[config.mk]
export PLATFORM = asap7
export DESIGN_NAME = cnn_result_writer
export DESIGN_NICKNAME = d
export VERILOG_FILES = /design/src/rtl/cnn_result_writer.sv
export SDC_FILE = /design/constraint.sdc
export NUM_CORES = 1
export LEC_CHECK = 0
export ABC_CLOCK_PERIOD_IN_PS = 590
export BUFFER_PORTS_ARGS = -buffer_cell BUFx2_ASAP7_75t_R
export CORE_ASPECT_RATIO = 0.9
export CORE_MARGIN = 3
export CORE_UTILIZATION = 45
export CORNER = TC
export DETAILED_ROUTE_END_ITERATION = 7
export HOLD_SLACK_MARGIN = 15.0
export PLACE_DENSITY = 0.78
export REMOVE_ABC_BUFFERS = 1
export SYNTH_ARGS = -nofsm -noshare
export SYNTH_HDL_FRONTEND = slang
export SYNTH_SLANG_ARGS = --single-unit
[constraint.sdc]
# times in ps, capacitances in fF
create_clock -name clkIn -period 590 [get_ports clkIn]
set_input_delay 118 -clock clkIn [delete_from_list [all_inputs] [get_ports clkIn]]
set_output_delay 118 -clock clkIn [all_outputs]
set_load 3 [all_outputs]
[src/rtl/cnn_result_writer.sv]
// Drains the accelerator result stream, packs pairs of results into bus words
// and writes them to consecutive 8-byte addresses, then pulses doneOut.
module cnn_result_writer #(
    parameter int BUS_ADDR_WIDTH = 32,
    parameter int BUS_DATA_WIDTH = 64,
    parameter int DATA_WIDTH     = 32,
    parameter int CNT_WIDTH      = 16
) (
    input  logic                        clkIn,
    input  logic                        rstIn,
    input  logic                        startIn,
    input  logic [BUS_ADDR_WIDTH-1:0]   baseAddrIn,
    input  logic [CNT_WIDTH-1:0]        numResultsIn,
    input  logic [DATA_WIDTH-1:0]       dataIn,
    input  logic                        validIn,
    output logic                        readyOut,
    output logic [BUS_ADDR_WIDTH-1:0]   busAddrOut,
    output logic [BUS_DATA_WIDTH/8-1:0] busWrEnOut,
    output logic [BUS_DATA_WIDTH-1:0]   busWrDataOut,
    output logic                        busValidOut,
    input  logic                        busReadyIn,
    output logic                        busyOut,
    output logic                        doneOut
);

    localparam int BE_WIDTH = BUS_DATA_WIDTH / 8;
    localparam int LANE_BE  = DATA_WIDTH / 8;
    localparam logic [BUS_ADDR_WIDTH-1:0] ADDR_STEP = BUS_ADDR_WIDTH'(BE_WIDTH);

    localparam logic [1:0] IDLE  = 2'd0;
    localparam logic [1:0] PACK  = 2'd1;
    localparam logic [1:0] WRITE = 2'd2;
    localparam logic [1:0] DONE  = 2'd3;

    logic [1:0]                state;
    logic [BUS_ADDR_WIDTH-1:0] addr;
    logic [CNT_WIDTH-1:0]      remaining;
    logic                      lane;
    logic [BUS_DATA_WIDTH-1:0] word;
    logic [BE_WIDTH-1:0]       byte_en;
    logic                      done;

    // Bus outputs come straight from registers so they stay frozen while the bus stalls.
    assign readyOut     = (state == PACK);
    assign busValidOut  = (state == WRITE);
    assign busyOut      = (state != IDLE);
    assign doneOut      = done;
    assign busAddrOut   = addr;
    assign busWrDataOut = word;
    assign busWrEnOut   = byte_en;

    always_ff @(posedge clkIn) begin
        if (rstIn) begin
            state     <= IDLE;
            addr      <= '0;
            remaining <= '0;
            lane      <= 1'b0;
            word      <= '0;
            byte_en   <= '0;
            done      <= 1'b0;
        end else begin
            done <= (state == DONE);
            case (state)
                IDLE: begin
                    if (startIn) begin
                        addr      <= baseAddrIn;
                        remaining <= numResultsIn;
                        lane      <= 1'b0;
                        word      <= '0;
                        byte_en   <= '0;
                        state     <= (numResultsIn == '0) ? DONE : PACK;
                    end
                end
                PACK: begin
                    if (validIn) begin
                        word[int'(lane)*DATA_WIDTH +: DATA_WIDTH] <= dataIn;
                        byte_en[int'(lane)*LANE_BE +: LANE_BE]    <= '1;
                        remaining <= remaining - CNT_WIDTH'(1);
                        lane      <= ~lane;
                        // A word goes out when full or when it holds the final result.
                        if (lane || (remaining == CNT_WIDTH'(1))) begin
                            state <= WRITE;
                        end
                    end
                end
                WRITE: begin
                    if (busReadyIn) begin
                        addr    <= addr + ADDR_STEP;
                        word    <= '0;
                        byte_en <= '0;
                        lane    <= 1'b0;
                        state   <= (remaining == '0) ? DONE : PACK;
                    end
                end
                DONE: begin
                    state <= IDLE;
                end
                default: begin
                    state <= IDLE;
                end
            endcase
        end
    end

endmodule

# Word level (Yosys, flattened, before mapping)
# Index checks and enable logic that the tools add are counted.
# W data, S select, Z words.
# word_totals
regBits,124
wordCells,63
# classes
addsub,4
eq_ne,8
shift,4
n_mux,27
n_bitwise,1
reduce_logical,12
# ops
op,count
$mux W64,3
$pmux W64 S3,1
$bwmux W64,1
$mux W32,2
$pmux W32 S2,1
$shift A32 B33 Y64 const A,1
$shiftx A32 B33 Y64,1
$neg A3 Y33,1
$neg A6 Y33,1
$shift A4 B33 Y8 const A,1
$shiftx A4 B33 Y8 const A,1
$add A32 B4 Y32 const B,1
$logic_not A16 Y1,2
$mux W16,2
$pmux W16 S2,1
$mux W8,3
$pmux W8 S3,1
$eq A16 B1 Y1 const B,1
$sub A16 B1 Y16 const B,1
$mux W2,6
$bwmux W8,1
$pmux W2 S4,1
$reduce_and A4 Y1,2
$reduce_and A3 Y1,2
other kinds (11),18

# Longest topological paths before layout
# Gate-level depths: netlist of run 1.
# depth
word_depth,5
depth_mapped,9

# Worst setup path before layout of run 1
# OpenSTA, ideal clock, no wires.
# synth_path
kind,input port to flip-flop
start,input port startIn
end,register word[56] (netlist: busWrDataOut[56])
arrival_time_ps,308.4
required_ps,569.3
setup_slack_ps,260.9
path_stages,8
path_buffers,3
path_cell_list,AND2x2 AO21x1 BUFx2 OA211x2 BUFx2 BUFx2 OA21x2 NOR2x1
# synth_between
elab_chain_len,2
# synth_rtl
element,line,text
from (decl),11,"input logic startIn,"
$ne A2 B2 Y1 (no source line),--,
$reduce_and A4 Y1 (no source line),--,
"to (signal, indexed assignment)",76,word[int'(lane)*DATA_WIDTH +: DATA_WIDTH] <= dataIn;
to (decl),39,logic [BUS_DATA_WIDTH-1:0] word;
# No other way between the ends.
# A chain may end at the register's enable or synchronous reset.

# Worst setup path after layout of run 1
# layout_path
start,register state[1]
end,output port readyOut
# layout_between
elab_chain_len,1
# layout_rtl
element,line,text
from (decl),35,logic [1:0] state;
from (signal assigned),71,state <= (numResultsIn == '0) ? DONE : PACK;
from (signal assigned),92,state <= (remaining == '0) ? DONE : PACK;
$eq A2 B1 Y1,44,assign readyOut = (state == PACK);
to (decl),16,"output logic readyOut,"
# No other way between the ends.

==> flow_metrics.env, run 1 <==
export IMPL_path_buf_inv=2
export IMPL_period_share_pct=81.8
export IMPL_yosysTopAreaCell="DFFHQNx1"
export IMPL_cts_tree="built"
export IMPL_gr_usage_all_layers_pct=7.35
export IMPL_synth_avg_cell_area_um2=0.116
export IMPL_drt_initial_drc_count=136
export IMPL_rows=50
export IMPL_drt_wl_total_mm=2.65
export IMPL_pin_count=193
export IMPL_critPathMaxFanout=15
export IMPL_synth_most_common_cell="INVx1"
export IMPL_grt_overflow_total=0
export IMPL_status="completed"
export IMPL_viasPerCell=7.10
export IMPL_htree_levels=4
export IMPL_coreArea_um2=206
export IMPL_fmax_mhz=2070
export IMPL_critPathKind="reg2out"
export IMPL_insertion_delay_ps=83
export IMPL_dp_hpwl_mm=1.98
export IMPL_hp_start="rstIn"
export IMPL_r2r_start="state[0]"
export IMPL_critPathTopFamily="buffers and inverters"
export IMPL_finalHoldViolCount=0
export IMPL_cts_hold_buffers_added=0
export IMPL_slew_headroom_pct=33.6
export IMPL_leakagePower_nw=107
export IMPL_async_flop_share_pct=0
export IMPL_drc=0
export IMPL_n_antenna_cell=0
export IMPL_nets=1065
export IMPL_maxCapViolCount=0
export IMPL_holdPathStages=2
export IMPL_synth_seq_cells=118
export IMPL_hold_path_class="in2reg"
export IMPL_ant_nets=0
export IMPL_first_global_vias=7030
export IMPL_crit_start="state[1]"
export IMPL_ys_top_cells_by_area="DFFHQNx1 36%, OA21x2 9.4%, NAND2x1 9.0%"
export IMPL_ir_worst_vdd_mv=3.02
export IMPL_finalSetupViolCount=0
export IMPL_synth_flop_cell="DFFHQNx1"
export IMPL_cts_root_buffer="BUFx4"
export IMPL_synth_top_area_share_pct=36.1
export IMPL_cts_resized=0
export IMPL_yosysWarnings=1
export IMPL_die_h_um=19.8
export IMPL_cts_reportedPaths_clkPinSlew_ps=15
export IMPL_timing_final_ws_setup_ps=107
export IMPL_fin_skew_ps=5.02
export IMPL_critPathMaxStageDelay_ps=82
export IMPL_ys_seq_area_share_pct=36.1
export IMPL_crit_cells=3
export IMPL_final_setup_tns_ps=0
export IMPL_gp_congestion=0.525
export IMPL_rsz0062_at_grt="false"
export IMPL_worstMarginPinSlew_ps=212
export IMPL_r2r_cells=6
export IMPL_cp_end_kind="output pin"
export IMPL_crit_arrival_ps=365
export IMPL_synthToLayoutAreaGrowth_pct=20.2
export IMPL_syn_area_um2=95.4
export IMPL_fin_crit_ps=483
export IMPL_whs_ps=62.5
export IMPL_start_util_pct=46.2
export IMPL_ctsLongestPathBuffers=2
export IMPL_cts_buffers=17
export IMPL_synth_cell_types=30
export IMPL_start_kind="register"
export IMPL_io_buffer_count=192
export IMPL_grt_pass1_wl_mm=3.94
export IMPL_postCtsSetupBuffers=0
export IMPL_firstDrtPassIters=4
export IMPL_cts_sinks=118
export IMPL_wl_per_cell_um=2.43
export IMPL_dr_total_vias=7753
export IMPL_cp_required_ps=472
export IMPL_cp_cell_sequence="NAND2x1, INVx1, BUFx2"
export IMPL_die_area_um2=423
export IMPL_grt_max_degree=80
export IMPL_powerDensity_nw_per_um2=10300
export IMPL_drv_slew=0
export IMPL_num_fill_cells=1155
export IMPL_die_x_um=21.3
export IMPL_cpMaxStageDelayCell="DFFHQNx1"
export IMPL_drive_above_1_share_pct=37.3
export IMPL_syn_instance_count=819
export IMPL_dp_slack_ps=193
export IMPL_synthTopCellsByCount="120 x INVx1, 118 x DFFHQNx1, 98 x NAND2x1, 88 x OA21x2, 82 x NOR2x1"
[worst register-to-register path: cells and delay by family (launching register included)]
family,cells,stage delay (ps)
compound gates,3,191
buf+inv,1,51
flops,1,54
simple gates,2,51
[layout by cell type, fill, tap and decap left out, types with 2 or more instances in the layout]
| cell type | netlist | final |
|---|---|---|
| BUFx3 | 1 | 11 |
| OA21x2 | 88 | 88 |
| OR5x1 | 9 | 9 |
| AOI221x1 | 4 | 4 |
| OR3x1 | 28 | 28 |
| AO21x1 | 59 | 59 |
| OAI22x1 | 4 | 4 |
| NOR2x1 | 82 | 82 |
| INVx1 | 120 | 120 |
| OR4x1 | 16 | 16 |
| OAI21x1 | 10 | 10 |
| BUFx2 | 56 | 192 |
| NOR3x1 | 2 | 2 |
| INVx6 | 0 | 2 |
| AND5x1 | 8 | 8 |
| INVx3 | 0 | 3 |
| AND2x2 | 11 | 11 |
| NAND2x1 | 98 | 98 |
| OR2x2 | 10 | 10 |
| BUFx4f | 3 | 2 |
| XNOR2x2 | 2 | 2 |
| AOI21x1 | 17 | 17 |
| AND4x1 | 14 | 14 |
| BUFx10 | 0 | 18 |
| BUFx24 | 0 | 3 |
| AND3x1 | 18 | 18 |
| AOI211x1 | 4 | 4 |
| DFFHQNx1 | 118 | 118 |
| OA211x2 | 23 | 23 |
| AO32x1 | 10 | 10 |
[state kept, by name, summed over array words and instances, names as in the netlist]
register and count:
busWrDataOut 64, busAddrOut 32, remaining 16, busWrEnOut 2, state 2, doneOut 1
lane 1
[power breakdown]
group | internal (mW) | switching (mW)
Clock | 0.196 | 0.105
Sequential | 0.321 | 0.0512
Combinational | 0.207 | 0.304
Total | 0.724 | 0.461
[path summary, 6_finish.rpt]
path,endpoint,slack (ps)
hold / removal,busAddrOut[9],62
setup / recovery,readyOut,107
hold reg to reg,remaining[15],69
setup reg to reg,busWrDataOut[63],226
[through the flow]
stage	area, um^2	std cells	util [%]	power [mW]
4_1_cts	115	1092	55.5	1.19
2_1_floorplan	90.7	758	-	0.769
3_3_place_gp	109	1061	52.7	0.888
6_report	115	1092	55.5	1.18
5_1_grt	115	1092	55.5	1.22
3_5_place_dp	109	1061	52.7	0.890
[metal layers]
metal  track usage [%]  part of all wire, %  vias to the layer above  wire length (um)
M3                12.0                   40                      547              1050
M1                   -                    -                     3051                 -
M4                5.39                   18                      102               488
M2                16.6                   37                     4053               978
M7                   0                    0                        -                 0
M6                   0                    0                        0                 0
M5                2.48                  5.1                        0               134
[layout make-up]
class	instances	area (um^2)	share of cell area (%)
Clock buffer	25	5.39	4.71
Clock inverter	6	0.554	0.484
Inverter	120	5.25	4.58
Multi-Input combinational cell	520	51.0	44.5
Sequential cell	118	34.4	30.0
Tap cell	100	2.92	2.54
Timing Repair Buffer	203	15.0	13.1
[logic make-up after synthesis]
family	after synthesis	share of synthesized area, %
buffers and inverters	181	10.4
and+or+nand+nor	296	28.3
xor gates and xnor gates	2	0.336
DFF	118	36.1
AOI/OAI and AO/OA	222	24.9
No activity file was read; power rests on OpenSTA's default activity.
==> run 2: changes to the inputs <==
ABC_CLOCK_PERIOD_IN_PS = 445   (was 590)
clock period = 445 ps   (was 590 ps; I/O delays follow)
==> run 2 against run 1 <==
  * Power is 33% higher
  * Register-to-register slack got worse by 150 ps
  * Flip-flop and latch count stayed put
  * Wire length is 0.45% higher
  * Sequential power increased by 32%
  * Global-route usage increased by 0.11 points
  * Setup slack got worse by 62 ps
  * Non-clock buffer count grew 2
  * Count of clock-buffer cells in the layout up 1
  * First-iteration DRC count down 25%
  * Clock power grew 33%
  * Critical path depth up 1
  * Critical endpoint is now busValidOut
  * Largest power group unchanged
  * Highest routed layer unchanged
==> flow_metrics.env, run 2 (synthesis gave the netlist of run 1 again) <==
export IMPL_layoutNonFillerInstCount=1095
export IMPL_cts_root_buffer="BUFx4"
export IMPL_gp_congestion=0.525
export IMPL_drt_initial_drc_count=102
export IMPL_r2r_cells=6
export IMPL_hp_start="baseAddrIn[18]"
export IMPL_grt_overflow_total=0
export IMPL_drt_wl_total_mm=2.66
export IMPL_powerDensity_nw_per_um2=13700
export IMPL_dp_cells=1063
export IMPL_period_share_pct=89.8
export IMPL_coreArea_um2=206
export IMPL_ir_worst_vdd_mv=4.59
export IMPL_fin_crit_ps=399
export IMPL_grt_max_degree=46
export IMPL_path_buf_inv=3
export IMPL_crit_reg2reg_capture="busWrDataOut[21]"
export IMPL_die_h_um=19.8
export IMPL_synthToLayoutAreaGrowth_pct=20.4
export IMPL_ctsLongestPathBuffers=2
export IMPL_pin_count=193
export IMPL_wl_per_cell_um=2.43
export IMPL_dr_total_vias=7741
export IMPL_cpMaxStageDelayCell="DFFHQNx1"
export IMPL_final_cell_mix="193 x BUFx2, 120 x INVx1, 118 x DFFHQNx1"
export IMPL_gr_usage_all_layers_pct=7.46
export IMPL_critPathTopFamily="buffers and inverters"
export IMPL_die_x_um=21.3
export IMPL_slew_headroom_pct=46.0
export IMPL_r2r_start="state[0]"
export IMPL_p_total_mw=1.57
export IMPL_final_setup_tns_ps=0
export IMPL_viasPerCell=7.07
export IMPL_fin_skew_ps=5.42
export IMPL_cp_common_cell="INVx1"
export IMPL_finalHoldViolCount=0
export IMPL_start_kind="register"
export IMPL_cp_cell_sequence="INVx1, NAND2x1, INVx1, BUFx2"
export IMPL_hold_end="busAddrOut[18]"
export IMPL_io_buffer_count=192
export IMPL_maxCapViolCount=0
export IMPL_htree_levels=4
export IMPL_finalSetupViolCount=0
export IMPL_cp_required_ps=356
export IMPL_insertion_delay_ps=84
export IMPL_largest_register_ff_count=64
export IMPL_drc=0
export IMPL_cp_end_kind="output pin"
export IMPL_dp_slack_ps=95.2
export IMPL_cts_resized=0
export IMPL_worstMarginPinSlew_ps=173
export IMPL_rows=50
export IMPL_firstDrtPassIters=3
export IMPL_start_util_pct=46.2
export IMPL_hold_path_class="in2reg"
export IMPL_cts_buffers=17
export IMPL_critPathKind="reg2out"
export IMPL_postCtsSetupBuffers=0
export IMPL_cts_reportedPaths_clkPinSlew_ps=15
export IMPL_critPathMaxStageDelay_ps=58
export IMPL_fin_util_pct=55.7
export IMPL_fmax_mhz=2500
export IMPL_drive_above_1_share_pct=37.5
export IMPL_cts_hold_buffers_added=0
export IMPL_grt_pass1_wl_mm=4.00
export IMPL_timing_final_ws_setup_ps=45.6
export IMPL_status="completed"
export IMPL_cts_sinks=118
export IMPL_ant_nets=0
export IMPL_crit_arrival_ps=310
export IMPL_dp_hpwl_mm=2.02
export IMPL_nets=1067
export IMPL_layout_commonest_cell="BUFx2"
export IMPL_holdPathStages=3
export IMPL_leakagePower_nw=107
export IMPL_drv_slew=0
export IMPL_critPathMaxFanout=14
export IMPL_r2r_slack_ps=80
export IMPL_rsz0062_at_grt="false"
export IMPL_n_antenna_cell=0
export IMPL_cts_tree="built"
export IMPL_first_global_vias=7031
export IMPL_die_area_um2=423
-- run 2: stage by stage --
step,cell area (um^2),hold slack [ps]
after floorplan,90.7,63.4
after global routing,115,33.1
final,115,37.1
after detailed placement,109,67.2
after global placement,109,66.5
after CTS,115,34.7
-- run 2: cell type report --
cell class | instances | area, um^2
Timing Repair Buffer | 205 | 15.3
Sequential cell | 118 | 34.4
Inverter | 120 | 5.25
Clock buffer | 26 | 5.41
Fill cell | 1099 | 91.5
Multi-Input combinational cell | 520 | 51.0
Tap cell | 100 | 2.92
Clock inverter | 6 | 0.539
-- run 2: worst reg2reg max path: stages, from the launching register on --
cell and delay (ps):
DFFHQNx1 53, BUFx3 50, AND2x2 41, AO21x1 41, OA211x2 76, OA21x2 77
NOR2x1 11
-- run 2: metal layers --
metal	global-route usage (%)	routed length [um]	vias up
M7	0	0	-
M4	5.05	463	95
M6	0	0	0
M1	-	-	3056
M5	2.62	138	0
M3	12.3	1060	558
M2	17.0	999	4032
-- run 2: report_power, final --
| part | leakage (nW) | internal [mW] | switching (mW) |
|---|---|---|---|
| registers | 26.2 | 0.425 | 0.0651 |
| clock network | 8.77 | 0.259 | 0.141 |
| logic | 72.5 | 0.277 | 0.405 |
-- run 2: worst max-delay path by stage --
stage          cells past startpoint  slack [ps]  startpoint              to
2_1_floorplan                      5        -157    state[1]  busAddrOut[30]
6_report                           4          46    state[1]     busValidOut
3_5_place_dp                       7          95     startIn  busAddrOut[29]
3_3_place_gp                       7          94     startIn  busAddrOut[29]
5_1_grt                            4          25    state[1]     busValidOut
4_1_cts                            4          42    state[1]     busValidOut
==> run 3: changes to the inputs <==
CORE_UTILIZATION = 30   (was 45)
PLACE_DENSITY = 0.6   (was 0.78)
==> run 3 against run 2 <==
  * Count of clock-buffer cells in the layout shrank 4
  * Register-to-register slack improved by 11 ps
  * Critical path depth stayed put
  * Flip-flop and latch count unchanged
  * Combinational power rose by 1%
==> flow_metrics.env, run 3 (synthesis gave the netlist of run 1 again) <==
export IMPL_cts_reportedPaths_clkPinSlew_ps=15
export IMPL_timing_final_ws_setup_ps=36.9
export IMPL_start_util_pct=30.9
export IMPL_cts_hold_buffers_added=0
export IMPL_maxCapViolCount=0
export IMPL_cp_end_kind="output pin"
export IMPL_cts_sinks=118
export IMPL_coreArea_um2=309
export IMPL_n_antenna_cell=0
export IMPL_die_x_um=24.8
export IMPL_largest_register_ff_count=64
export IMPL_grt_overflow_total=0
export IMPL_finalHoldViolCount=0
export IMPL_rows=61
export IMPL_fin_skew_ps=5.99
export IMPL_r2r_cells=5
export IMPL_htree_levels=4
export IMPL_r2r_start="state[0]"
export IMPL_p_int_mw=0.945
export IMPL_slew_headroom_pct=40.1
export IMPL_power_frac_clock_pct=25.0
export IMPL_insertion_delay_ps=85
export IMPL_cts_buffers=17
export IMPL_fmax_mhz=2450
export IMPL_synthToLayoutAreaGrowth_pct=21.4
export IMPL_critPathMaxFanout=14
export IMPL_wl_per_cell_um=2.55
export IMPL_first_global_vias=6848
export IMPL_die_area_um2=568
export IMPL_p_sw_share_pct=40.0
export IMPL_rsz0062_at_grt="false"
export IMPL_dp_slack_ps=91.2
export IMPL_nets=1067
export IMPL_pin_count=193
export IMPL_drive_above_1_share_pct=37.5
export IMPL_die_h_um=22.9
export IMPL_seqPwrFrac_pct=31.1
export IMPL_worstMarginPinSlew_ps=192
export IMPL_viasPerCell=6.89
export IMPL_io_buffer_count=192
export IMPL_ir_worst_vdd_mv=4.73
export IMPL_hold_end="busAddrOut[18]"
export IMPL_gr_usage_all_layers_pct=5.86
export IMPL_gp_congestion=0.552
export IMPL_leakagePower_nw=107
export IMPL_cts_root_buffer="BUFx4"
export IMPL_drc=0
export IMPL_finalSetupViolCount=0
export IMPL_dp_hpwl_mm=2.10
export IMPL_final_setup_tns_ps=0
export IMPL_status="completed"
export IMPL_drt_wl_total_mm=2.85
export IMPL_drv_slew=0
export IMPL_firstDrtPassIters=4
export IMPL_layout_commonest_cell="BUFx2"
export IMPL_dr_total_vias=7701
export IMPL_p_switching_mw=0.630
export IMPL_hold_path_class="in2reg"
export IMPL_crit_reg2reg_capture="busWrDataOut[7]"
export IMPL_hp_start="baseAddrIn[18]"
export IMPL_cts_tree="built"
export IMPL_grt_pass1_wl_mm=4.17
export IMPL_fin_crit_ps=408
export IMPL_cts_resized=0
export IMPL_final_cell_mix="192 x BUFx2, 120 x INVx1, 118 x DFFHQNx1"
export IMPL_powerDensity_nw_per_um2=13600
export IMPL_holdPathStages=3
export IMPL_drt_initial_drc_count=126
export IMPL_grt_max_degree=46
export IMPL_postCtsSetupBuffers=0
export IMPL_ctsLongestPathBuffers=2
export IMPL_cp_required_ps=356
export IMPL_period_share_pct=91.7
export IMPL_fin_util_pct=37.5
export IMPL_critPathKind="reg2out"
export IMPL_start_kind="register"
export IMPL_ant_nets=0
export IMPL_pwr_share_comb_pct=43.9
export IMPL_crit_arrival_ps=319
export IMPL_whs_ps=34.3
export IMPL_r2r_slack_ps=91
-- run 3: how the worst max path moves through the flow --
| stage | from | cells after the start | endpoint |
|---|---|---|---|
| final | state[1] | 4 | busValidOut |
| after global routing | state[1] | 4 | busValidOut |
| after detailed placement | startIn | 6 | busWrDataOut[53] |
| after CTS | state[1] | 4 | busValidOut |
| after floorplan | state[1] | 5 | busAddrOut[30] |
| after global placement | startIn | 6 | busWrDataOut[53] |
-- run 3: final cells by class --
type	instances	area (um^2)
clock buffers	22	4.87
well taps	122	3.56
inverters	120	5.25
clock inverters	10	1.34
repair buffers	205	15.3
flip-flops and latches	118	34.4
multi-input cells	520	51.0
fillers	1494	193
-- run 3: through the flow --
step	instance area (um^2)	power, mW	instances
after floorplan	90.7	1.02	758
after global placement	110	1.20	1085
after detailed placement	110	1.20	1085
after CTS	116	1.59	1117
after global routing	116	1.63	1117
final	116	1.58	1117
-- run 3: layer usage --
| metal | track usage [%] | vias to the layer above | routed length (um) |
|---|---|---|---|
| M7 | 0 | - | 0 |
| M2 | 13.5 | 4055 | 1160 |
| M1 | - | 3056 | - |
| M6 | 0 | 0 | 0 |
| M3 | 9.52 | 470 | 1130 |
| M5 | 2.22 | 0 | 160 |
| M4 | 3.78 | 120 | 402 |
-- run 3: critical path, stage by stage (launching register included) --
cell      delay [ps]
DFFHQNx1          55
INVx1             50
NAND2x1           36
INVx1             48
BUFx2             43
-- run 3: power groups by stage --
stage | clock (mW) | sequential [mW] | combinational [mW]
after floorplan | 0 | 0.508 | 0.511
after global placement | 0 | 0.500 | 0.695
after detailed placement | 0 | 0.499 | 0.696
after CTS | 0.401 | 0.489 | 0.698
after global routing | 0.411 | 0.494 | 0.729
final | 0.394 | 0.490 | 0.691
